## config.mk

```make
export PLATFORM = asap7
export DESIGN_NAME = msd_cmd_sched
export DESIGN_NICKNAME = d
export VERILOG_FILES = /design/src/rtl/msd_pkg.sv /design/src/rtl/msd_timing_cnt.sv /design/src/rtl/msd_cmd_sched.sv
export SDC_FILE = /design/constraint.sdc
export NUM_CORES = 1
export LEC_CHECK = 0
export ABC_AREA = 1
export BUFFER_PORTS_ARGS = -buffer_cell BUFx2_ASAP7_75t_R
export CORE_MARGIN = 2.5
export CORE_UTILIZATION = 58
export CORNER = WC
export CTS_CLUSTER_SIZE = 24
export DETAILED_ROUTE_END_ITERATION = 8
export PLACE_DENSITY_LB_ADDON = 0.08
export SLEW_MARGIN = 40
export SYNTH_ARGS = -nofsm -noshare
export SYNTH_HDL_FRONTEND = slang
export SYNTH_HIERARCHICAL = 1
export SYNTH_MINIMUM_KEEP_SIZE = 0
export SYNTH_SLANG_ARGS = --single-unit
```

## constraint.sdc

```tcl
# times in ps, capacitances in fF
create_clock -name clk -period 950 [get_ports clk]
set_clock_uncertainty 5 [all_clocks]
set_input_delay 95 -clock clk [delete_from_list [all_inputs] [get_ports clk]]
set_output_delay 95 -clock clk [all_outputs]
set_load 5 [all_outputs]
```

## src/rtl/msd_pkg.sv

```systemverilog
// msd_pkg: shared command, operation and state encodings, address fields and DDR5 timing defaults
package msd_pkg;
  typedef enum logic [2:0] {ACT0 = 3'd0, ACT1, RD0, RD1, WR0, WR1, PRE} cmd_e;
  typedef enum logic [1:0] {READ = 2'd0, WRITE, IFETCH, ILLEGAL} oper_e;
  typedef enum logic [3:0] {
    S_IDLE, S_ACT0, S_ACT1, S_WAIT_RCD, S_CAS0, S_CAS1, S_WAIT_PRE, S_PRE, S_WAIT_RP
  } state_e;
  localparam int CHAN_BIT = 6;
  localparam int BG_LSB = 7;
  localparam int BANK_LSB = 10;
  localparam int COL_LSB = 12;
  localparam int ROW_LSB = 18;
  localparam int DEF_T_RCD = 39;
  localparam int DEF_T_RAS = 76;
  localparam int DEF_T_RP = 39;
  localparam int DEF_T_RTP = 18;
  localparam int DEF_T_CWL = 38;
  localparam int DEF_T_BURST = 8;
  localparam int DEF_T_WR = 30;
  localparam int DEF_CNT_W = 8;
endpackage

```

## src/rtl/msd_timing_cnt.sv

```systemverilog
// msd_timing_cnt: saturating cycle counter that flags when it reaches threshold-1
module msd_timing_cnt #(
  parameter int CNT_W = 8
) (
  input  logic             clk,
  input  logic             rst_n,
  input  logic             clr,
  input  logic [CNT_W-1:0] thr,
  output logic             reached
);
  logic [CNT_W-1:0] cnt;
  always_ff @(posedge clk)
    cnt <= (!rst_n || clr) ? '0 : cnt + CNT_W'(!(&cnt));
  assign reached = cnt >= thr - 1'b1;
endmodule

```

## src/rtl/msd_cmd_sched.sv

```systemverilog
// msd_cmd_sched: closed-page DDR5 scheduler issuing ACT, RD/WR and PRE at their earliest legal cycles
module msd_cmd_sched
  import msd_pkg::*;
#(
  parameter int T_RCD = DEF_T_RCD,
  parameter int T_RAS = DEF_T_RAS,
  parameter int T_RP = DEF_T_RP,
  parameter int T_RTP = DEF_T_RTP,
  parameter int T_CWL = DEF_T_CWL,
  parameter int T_BURST = DEF_T_BURST,
  parameter int T_WR = DEF_T_WR,
  parameter int CNT_W = DEF_CNT_W
) (
  input  logic        clk,
  input  logic        rst_n,
  input  logic        req_valid,
  input  logic [37:0] req_data,
  output logic        req_ready,
  output logic        cmd_valid,
  output cmd_e        cmd_op,
  output logic        cmd_chan,
  output logic [2:0]  cmd_bg,
  output logic [1:0]  cmd_bank,
  output logic [15:0] cmd_row,
  output logic [5:0]  cmd_col,
  output logic        busy,
  output logic        done,
  output logic        err_illegal
);
  state_e state, nxt;
  cmd_e nxt_op;
  logic [1:0] op_q;
  logic accept, is_wr, illegal, act_ok, cas_ok, rp_ok, issue, unused;
  assign unused = ^{req_data[35:34], req_data[5:0]};
  assign accept = req_valid && req_ready;
  assign illegal = req_data[37:36] == ILLEGAL;
  assign is_wr = op_q == WRITE;
  assign busy = state != S_IDLE;
  assign done = state == S_PRE;
  msd_timing_cnt #(.CNT_W(CNT_W)) u_act_cnt (
    .clk(clk), .rst_n(rst_n), .clr(nxt == S_ACT0),
    .thr(state inside {S_ACT1, S_WAIT_RCD} ? CNT_W'(T_RCD) : CNT_W'(T_RAS)),
    .reached(act_ok)
  );
  msd_timing_cnt #(.CNT_W(CNT_W)) u_cas_cnt (
    .clk(clk), .rst_n(rst_n), .clr(nxt == S_CAS0),
    .thr(is_wr ? CNT_W'(T_CWL + T_BURST + T_WR) : CNT_W'(T_RTP)),
    .reached(cas_ok)
  );
  msd_timing_cnt #(.CNT_W(CNT_W)) u_rp_cnt (
    .clk(clk), .rst_n(rst_n), .clr(nxt == S_PRE), .thr(CNT_W'(T_RP)), .reached(rp_ok)
  );
  always_comb begin
    nxt = state;
    case (state)
      S_IDLE: nxt = (accept && !illegal) ? S_ACT0 : S_IDLE;
      S_ACT0: nxt = S_ACT1;
      S_ACT1, S_WAIT_RCD: nxt = act_ok ? S_CAS0 : S_WAIT_RCD;
      S_CAS0: nxt = S_CAS1;
      S_CAS1, S_WAIT_PRE: nxt = (act_ok && cas_ok) ? S_PRE : S_WAIT_PRE;
      S_PRE: nxt = S_WAIT_RP;
      S_WAIT_RP: nxt = rp_ok ? S_IDLE : S_WAIT_RP;
      default: nxt = S_IDLE;
    endcase
  end
  assign issue = nxt inside {S_ACT0, S_ACT1, S_CAS0, S_CAS1, S_PRE};
  assign nxt_op = nxt == S_ACT0 ? ACT0 :
                  nxt == S_ACT1 ? ACT1 :
                  nxt == S_CAS0 ? (is_wr ? WR0 : RD0) :
                  nxt == S_CAS1 ? (is_wr ? WR1 : RD1) : PRE;
  always_ff @(posedge clk) begin
    if (!rst_n) begin
      state <= S_IDLE;
      req_ready <= 1'b0;
      cmd_valid <= 1'b0;
      cmd_op <= ACT0;
      err_illegal <= 1'b0;
      op_q <= '0;
      cmd_chan <= 1'b0;
      cmd_bg <= '0;
      cmd_bank <= '0;
      cmd_row <= '0;
      cmd_col <= '0;
    end else begin
      state <= nxt;
      req_ready <= nxt == S_IDLE;
      cmd_valid <= issue;
      err_illegal <= accept && illegal;
      if (issue) cmd_op <= nxt_op;
      if (accept) begin
        op_q <= req_data[37:36];
        cmd_chan <= req_data[CHAN_BIT];
        cmd_bg <= req_data[BG_LSB +: 3];
        cmd_bank <= req_data[BANK_LSB +: 2];
        cmd_row <= req_data[ROW_LSB +: 16];
        cmd_col <= req_data[COL_LSB +: 6];
      end
    end
  end
endmodule

```

==> impl_metrics.csv, run 1 <==
group,metric,value,unit
sta,finalCriticalPeriod,810,ps
synthesis,ys_seq_elements,64,
floorplanning,fp.dieW,15.8,microns
sta,finalSetupTns,0,ps
critical_path,crit_path_end_kind,"register",
cts,ctsRootBufferMaster,"BUFx4",
critical_path,critPathMaxStageDelay,129,ps
synthesis,synthSimpleGateAreaFrac,0.346,
cts,path_clk_slew,35,ps
synthesis,synth_area,67.5,sq um
drt,drt_iter0_drc,77,
sta,fin_crit_sh,0.853,
drt,drtAntennaViolNets,0,
place,place_congestion,0.548,
synthesis,synth_area_leaders,"DFFHQNx1, OA21x2, AOI21x1, NAND2x1, INVx1",
critical_path,arrival,874,ps
synthesis,synth_top_area_share,0.277,
layout,seq_area,18.7,sq um
cts,cts_sinks,64,
place,hpwl,991,microns
layout,synthToLayoutAreaGrowth,15.4,%
pwr,ir_drop,1570,uV
floorplanning,coreArea,113,sq um
layout,layout_commonest_cell,"INVx1",
grt,grtUsageTotal,0.0593,
synthesis,syn_inst,569,
critical_path,critPathTopFamily,"simple AND/OR/NAND/NOR gates",
drt,via_per_inst,5.94,
critical_path,path_buf_inv,4,
cts,ctsHoldBuffers,0,
pwr,powerDensity,2490,nW/um^2
floorplanning,die_height,15.8,microns
synthesis,yosysWarnings,35,
synthesis,ys.flop_type,"DFFHQNx1",
critical_path,startpoint_type,"register",
drt,wl_per_cell,1.54,microns
synthesis,synth_compound_area_frac,0.246,
grt,first_global_vias,4379,
cts,cts_tree,"built",
outcome,status,"complete, no violations",
cts,ctsResizeCount,0,
grt,grt_pass1_wl,1990,microns
job,maxCapViolCount,0,
cts,clock_latency,91,ps
grt,grt_max_degree,32,
floorplanning,start_util,0.596,
sta,max_freq,1.23,GHz
synthesis,yosysTopAreaCell,"DFFHQNx1",
critical_path,required,1013,ps
cts,cts_made_buffers,9,
layout,multi_input_area,42.2,sq um
sta,finalWorstSetupSlack,140,ps
synthesis,yosysUniqueCellTypes,33,
sta,tightest_slew,176,ps
floorplanning,rows,39,
place,port_buffers,68,
sta,rsz0062_at_grt,"no",
cts,htree_levels,3,
synthesis,synth_xor_area_frac,0.0268,
grt,grt-ovfl-total,0,
critical_path,crit_chain,"INVx3 > NAND2x2 > INVx2 > NOR2x2 > XOR2x2 > AND2x2 > OAI21x1 > OAI21x1 > NAND3x1 > NAND2x2 > INVx1 > NOR3x1 > NOR2x1 > INVx1 > AO21x1 > AOI21x1",
critical_path,critPathSlowestCell,"DFFHQNx1",
layout,num_antenna_cells,0,
layout,mostFrequentLayoutCells,"INVx1, BUFx2, DFFHQNx1",
drt,dr.pass1.iters,3,
pwr,leakagePower,0.946,uW
drt,vias,4541,
sta,slew_viol_final,0,
cts,cts_buffer_depth,2,
synthesis,syn_area_per_cell,0.119,sq um
floorplanning,die_area,249,sq um
synthesis,ys_seq_area_frac,0.277,
layout,nFillCells,617,
sta,finalHoldViolCount,0,
critical_path,crit_type,"register to register",
synthesis,synth_comb_area_leader,"simple AND/OR/NAND/NOR gates",
critical_path,cp_max_fo,11,
layout,layout.nets,723,
floorplanning,io_pins,77,
pwr,power.total,194,uW
sta,setup_violations,0,
synthesis,ys_async_sr_fraction,0,
synthesis,synth_adder_area_share,0.00583,
sta,maxSlewHeadroom,0.451,
drt,drt-total-wl,1180,microns
drt,remaining_drc_errors,0,
layout,drive_gt1_frac,0.309,
hold_path,worstHoldPathType,"input pin to register",
place,preCtsSetupSlack,147,ps
cts,postCtsSetupRepairBufs,0,
worst register-to-register path, stage delays in order, from the launching register on:
cell	delay, ps
DFFHQNx1	129
INVx3	31
NAND2x2	52
INVx2	66
NOR2x2	56
XOR2x2	60
AND2x2	34
OAI21x1	19
OAI21x1	20
NAND3x1	34
NAND2x2	24
INVx1	35
NOR3x1	52
NOR2x1	62
INVx1	47
AO21x1	44
AOI21x1	19
cell usage after synthesis (7+ instances only):
master    count
AND2x2       11
AND3x1       13
AO21x1       12
AOI21x1      45
BUFx2        10
DFFHQNx1     64
INVx1        99
NAND2x1      52
NAND2x2      12
NAND3x1      26
NOR2x1       49
NOR2x2       12
NOR3x1       18
OA21x2       59
OAI21x1      34
XOR2x2        7
layout make-up:
| class | instances | share of cell area |
|---|---|---|
| Timing Repair Buffer | 72 | 0.0674 |
| Clock buffer | 13 | 0.0271 |
| Sequential cell | 64 | 0.240 |
| Tie cell | 49 | 0.0275 |
| Clock inverter | 3 | 0.00374 |
| Inverter | 109 | 0.0644 |
| Tap cell | 78 | 0.0292 |
| Multi-Input combinational cell | 377 | 0.541 |
flip-flops by register name (all words and copies together), names as in the netlist, 2 cells and up:
name / cells
cmd_bank: 2
cmd_bg: 3
cmd_col: 6
cmd_op: 3
cmd_row: 16
op_q: 2
state: 4
u_act_cnt/cnt: 8
u_cas_cnt/cnt: 8
u_rp_cnt/cnt: 8
stage by stage:
step / instance area, sq um / std cells / util / hold slack (ps)
global route: 77.9 / 765 / 0.688 / 18.7
floorplan: 69.5 / 616 / - / 70.7
CTS: 77.9 / 765 / 0.688 / 23.6
global placement: 75.5 / 749 / 0.667 / 73.8
finish: 77.9 / 765 / 0.688 / 26.1
detailed placement: 75.5 / 749 / 0.667 / 74.6
layer usage:
metal	vias up	part of all wire	track usage	wire length, microns
M4	45	0.049	0.0141	58
M7	-	0	0	0
M2	2383	0.42	0.134	496
M5	0	0.038	0.0186	45
M3	129	0.49	0.120	581
M6	0	0	0	0
M1	1984	-	-	-
worst paths after layout:
kind                     start  slack [ps]  depth (start not counted)                to
hold / removal    req_data[36]          26                          2       err_illegal
setup reg to reg      state[1]         140                         16  u_cas_cnt/cnt[4]
setup / recovery      state[1]         140                         16  u_cas_cnt/cnt[4]
hold reg to reg      cmd_op[2]          74                          1         cmd_op[2]
where the power goes:
group | total (uW) | switching (uW) | internal (uW)
logic | 59.3 | 35.6 | 22.9
clock network | 61.0 | 24.7 | 36.3
registers | 74.0 | 2.96 | 70.8
cell families (layout without fill, tap and decap cells):
family                     after synthesis  in the layout
DFF                                     64             64
and+or+nand+nor                        211            211
adders and majority gates                3              3
xor gates and xnor gates                11             11
buffers and inverters                  126            197
AOI/OAI and AO/OA                      152            152
other                                    2             49
Power figures use the tool's default switching activity.
==> inputs of run 2 (changes only) <==
--- a/config.mk
+++ b/config.mk
@@ -8,11 +8,13 @@
 export ABC_AREA = 1
 export BUFFER_PORTS_ARGS = -buffer_cell BUFx2_ASAP7_75t_R
 export CORE_MARGIN = 2.5
-export CORE_UTILIZATION = 58
+export CORE_UTILIZATION = 60
 export CORNER = WC
+export CTS_BUF_LIST = BUFx4_ASAP7_75t_R
 export CTS_CLUSTER_SIZE = 24
 export DETAILED_ROUTE_END_ITERATION = 8
 export PLACE_DENSITY_LB_ADDON = 0.08
+export SKIP_CTS_REPAIR_TIMING = 1
 export SLEW_MARGIN = 40
 export SYNTH_ARGS = -nofsm -noshare
 export SYNTH_HDL_FRONTEND = slang
==> run 2 against run 1 <==
  * Clock-buffer cell count is 4 lower
  * Power is 9.9% lower
  * Utilization is 2.3 points higher
  * Fmax is 0.74% higher
  * Worst setup slack better by 6.0 ps
  * Critical endpoint unchanged
==> impl_metrics.csv, run 2 (synthesis results as in run 1) <==
group,metric,value,unit
outcome,status,"complete, no violations",
grt,first_global_vias,4522,
drt,drt-total-wl,1230,microns
place,post_dp_cell_area,75.4,sq um
floorplanning,io_pins,77,
layout,postLayoutCellArea,76.9,sq um
cts,cts_tree,"built",
place,port_buffers,68,
cts,ctsRootBufferMaster,"BUFx4",
drt,vias,4663,
floorplanning,die_area,244,sq um
drt,dr.pass1.iters,2,
floorplanning,die_height,15.6,microns
floorplanning,fp.dieW,15.6,microns
layout,num_antenna_cells,0,
cts,cts_buffer_depth,2,
grt,grt_pass1_wl,2030,microns
sta,maxSlewHeadroom,0.470,
sta,finalHoldViolCount,0,
layout,drive_gt1_frac,0.308,
layout,final_util,0.712,
place,preCtsSetupSlack,150,ps
drt,remaining_drc_errors,0,
critical_path,startpoint_type,"register",
sta,rsz0062_at_grt,"no",
critical_path,crit_chain,"INVx3 > NAND2x2 > INVx2 > NOR2x2 > XOR2x2 > AND2x2 > OAI21x1 > OAI21x1 > NAND3x1 > NAND2x2 > INVx1 > NOR3x1 > NOR2x1 > INVx1 > AO21x1 > AOI21x1",
cts,cts_sinks,64,
critical_path,critPathSlowestCell,"DFFHQNx1",
drt,via_per_inst,6.12,
drt,dr_wl_m3,621,microns
layout,largest_register_ffs,16,
cts,clock_latency,92,ps
pwr,powerDensity,2280,nW/um^2
layout,top_register,"cmd_row",
place,place_inst,746,
critical_path,required,1015,ps
critical_path,crit_type,"register to register",
drt,m2Wirelength,499,microns
drt,drtAntennaViolNets,0,
job,maxCapViolCount,0,
sta,fin_crit_sh,0.846,
cts,cts_made_buffers,9,
floorplanning,coreArea,108,sq um
pwr,ir_drop,1260,uV
critical_path,arrival,869,ps
drt,wl_m4,53,microns
sta,max_freq,1.24,GHz
layout,synthToLayoutAreaGrowth,13.9,%
layout,layout_commonest_cell,"INVx1",
cts,path_clk_slew,35,ps
sta,finalCriticalPeriod,804,ps
grt,grt-ovfl-total,0,
critical_path,crit_path_end_kind,"register",
grt,grtUsageTotal,0.0616,
pwr,leakagePower,0.924,uW
drt,drt_iter0_drc,65,
sta,tightest_slew,169,ps
sta,setup_violations,0,
layout,layout.nets,722,
critical_path,r2r_slack,146,ps
place,place_congestion,0.563,
place,hpwl,1020,microns
sta,finalWorstSetupSlack,146,ps
critical_path,cp_max_fo,11,
layout,stdcell_count,762,
sta,slew_viol_final,0,
drt,wl_per_cell,1.62,microns
hold_path,worstHoldPathType,"input pin to register",
critical_path,critPathMaxStageDelay,128,ps
floorplanning,start_util,0.625,
sta,finalSetupTns,0,ps
floorplanning,rows,38,
cts,htree_levels,3,
grt,grt_max_degree,39,
layout,mostFrequentLayoutCells,"INVx1, BUFx2, DFFHQNx1",
[run 2: per-layer routing]
metal  global-route usage  vias up  part of all wire
M1                      -     1983                 -
M7                      0        -                 0
M4                 0.0153       50             0.043
M2                  0.132     2492              0.41
M3                  0.129      138              0.50
M6                      0        0                 0
M5                 0.0210        0             0.046
[run 2: layout make-up]
cell class	count	area, sq um
Clock buffer	9	0.919
Clock inverter	7	0.583
Fill cell	610	31.2
Inverter	109	5.02
Multi-Input combinational cell	377	42.2
Sequential cell	64	18.7
Tap cell	76	2.22
Tie cell	49	2.14
Timing Repair Buffer	71	5.19
[run 2: path summary, 6_finish.rpt]
check                    start          endpoint  depth (start not counted)
setup / recovery      state[1]  u_cas_cnt/cnt[4]                         16
hold reg to reg      cmd_op[1]         cmd_op[1]                          1
setup reg to reg      state[1]  u_cas_cnt/cnt[4]                         16
hold / removal    req_data[36]       err_illegal                          2
[run 2: stage by stage]
step,hold slack [ps],power [uW]
floorplan,70.7,126
global placement,74.1,135
detailed placement,74.2,136
CTS,26.8,176
global route,22.6,181
finish,27.4,175
[run 2: worst max-delay path: cells and delay by family, from the launching register on]
family	cells	cell delay [ps]
xor gates and xnor gates	1	59
buffers and inverters	4	174
DFF	1	128
AOI/OAI and AO/OA	4	102
and+or+nand+nor	7	309
[run 2: report_power, final]
group	total [uW]	leakage, uW	switching, uW	internal [uW]
logic	59.5	0.730	35.9	22.9
clock network	41.7	0.0240	25.5	16.2
registers	73.9	0.170	2.95	70.8
total	175	0.924	64.3	110
==> inputs of run 3 (changes only) <==
==> constraint.sdc (replaced) <==
# times in ps, capacitances in fF
create_clock -name clk -period 780 [get_ports clk]
set_clock_uncertainty 5 [all_clocks]
set_input_delay 78 -clock clk [delete_from_list [all_inputs] [get_ports clk]]
set_output_delay 78 -clock clk [all_outputs]
set_load 5 [all_outputs]
==> run 3 against run 2 <==
  * Design area grew 0.66%
  * Sequential power up 21%
  * Clock power increased by 21%
  * Wire length fell by 1.8%
  * Final cell count grew 0.92%
  * Register-to-register slack worse by 69 ps
  * Global-route usage is essentially flat
  * First-iteration DRC count fell by 38%
  * Fmax rose by 14%
  * Clock-buffer cell count did not move
  * Hold slack got worse by 19 ps
  * Critical endpoint unchanged
==> impl_metrics.csv, run 3 (synthesis results as in run 1) <==
group,metric,value,unit
critical_path,arrival,768,ps
pwr,clkPwrFrac,0.237,
grt,grt_max_degree,31,
critical_path,required,845,ps
pwr,powerDensity,2760,nW/um^2
pwr,p_switching,78.1,uW
layout,drive_gt1_frac,0.316,
job,maxCapViolCount,0,
sta,whs,8.00,ps
layout,largest_register_ffs,16,
cts,ctsRootBufferMaster,"BUFx4",
grt,grt_pass1_wl,2010,microns
drt,m2Wirelength,493,microns
grt,grt-ovfl-total,0,
place,port_buffers,68,
pwr,sw_frac_of_total,0.366,
floorplanning,rows,38,
sta,finalHoldViolCount,0,
layout,layout_commonest_cell,"INVx1",
sta,max_freq,1.42,GHz
sta,fin_crit_sh,0.902,
cts,cts_buffer_depth,2,
cts,htree_levels,3,
drt,drt_iter0_drc,40,
pwr,pwr-share-comb,0.342,
sta,finalCriticalPeriod,703,ps
drt,dr.pass1.iters,4,
outcome,status,"complete, no violations",
floorplanning,coreArea,108,sq um
critical_path,critPathSlowestCell,"DFFHQNx1",
critical_path,startpoint_type,"register",
drt,dr_wl_m3,590,microns
layout,num_antenna_cells,0,
grt,first_global_vias,4516,
layout,mostFrequentLayoutCells,"INVx1, BUFx2, DFFHQNx1",
cts,cts_made_buffers,9,
pwr,leakagePower,0.932,uW
sta,setup_violations,0,
pwr,ir_drop,1750,uV
cts,cts_sinks,64,
sta,rsz0062_at_grt,"no",
layout,layout.nets,729,
floorplanning,die_area,244,sq um
drt,remaining_drc_errors,0,
place,place_congestion,0.547,
cts,path_clk_slew,36,ps
cts,clock_latency,92,ps
layout,synthToLayoutAreaGrowth,14.7,%
critical_path,cp_max_fo,11,
drt,vias,4639,
layout,postLayoutCellArea,77.4,sq um
critical_path,crit_type,"register to register",
drt,drtAntennaViolNets,0,
sta,maxSlewHeadroom,0.472,
sta,tightest_slew,169,ps
drt,wl_per_cell,1.57,microns
hold_path,worstHoldPathType,"input pin to register",
drt,wl_m4,60,microns
floorplanning,start_util,0.625,
drt,drt-total-wl,1210,microns
pwr,internal-power,134,uW
drt,via_per_inst,6.03,
critical_path,critPathMaxStageDelay,110,ps
critical_path,crit_chain,"AND2x4 > NAND2x2 > INVx2 > NOR2x2 > XOR2x2 > NOR2x1 > AOI21x1 > OAI21x1 > NAND3x1 > NAND2x2 > INVx1 > NOR3x1 > NOR2x1 > INVx1 > AO21x1 > AOI21x1",
sta,finalSetupTns,0,ps
floorplanning,die_height,15.6,microns
cts,cts_tree,"built",
critical_path,crit_path_end_kind,"register",
layout,top_register,"cmd_row",
grt,grtUsageTotal,0.0614,
pwr,power_frac_seq,0.421,
floorplanning,io_pins,77,
floorplanning,fp.dieW,15.6,microns
place,post_dp_cell_area,75.8,sq um
sta,slew_viol_final,0,
place,hpwl,1010,microns
## run 3: per-layer routing
metal / vias up / part of all wire / global-route usage
M1: 1996 / - / -
M2: 2433 / 0.41 / 0.135
M3: 159 / 0.49 / 0.122
M4: 51 / 0.050 / 0.0131
M5: 0 / 0.054 / 0.0283
M6: 0 / 0 / 0
M7: - / 0 / 0
## run 3: stage by stage
step                      instances  setup WS [ps]  total power (uW)   util
final                           769           76.7               213  0.716
after global routing            769           41.3               221  0.716
after CTS                       768           74.4               215  0.716
after detailed placement        752           82.3               166  0.702
after global placement          752           88.5               165  0.702
after floorplan                 616           31.0               154      -
## run 3: worst paths after layout
check | startpoint | to | slack, ps | cells after the start
worst max-delay path | state[2] | u_cas_cnt/cnt[4] | 77 | 16
worst min register to register | cmd_op[2] | cmd_op[2] | 74 | 1
worst min-delay path | req_data[37] | err_illegal | 8 | 2
worst max register to register | state[2] | u_cas_cnt/cnt[4] | 77 | 16
## run 3: power by group through the flow
stage | combinational [uW] | clock [uW] | sequential, uW
CTS | 73.3 | 51.6 | 89.8
detailed placement | 73.1 | 0 | 92.9
floorplan | 61.6 | 0 | 92.1
finish | 73.0 | 50.6 | 89.7
global placement | 72.2 | 0 | 92.8
global route | 76.9 | 54.2 | 90.0
## run 3: cell type report
class / instances / area (sq um)
clock buffer: 9 / 0.919
timing repair buffer: 78 / 5.69
tap: 76 / 2.22
tie: 49 / 2.14
fill: 592 / 30.6
multi-input combinational: 377 / 42.2
sequential: 64 / 18.7
clock inverter: 7 / 0.583
inverter: 109 / 5.03
## run 3: worst max-delay path, delay by kind of cell, from the launching register on
kind	cells	cell delay (ps)
DFF	1	110
and+or+nand+nor	8	269
xor gates and xnor gates	1	62
AOI/OAI and AO/OA	4	111
buffers and inverters	3	119
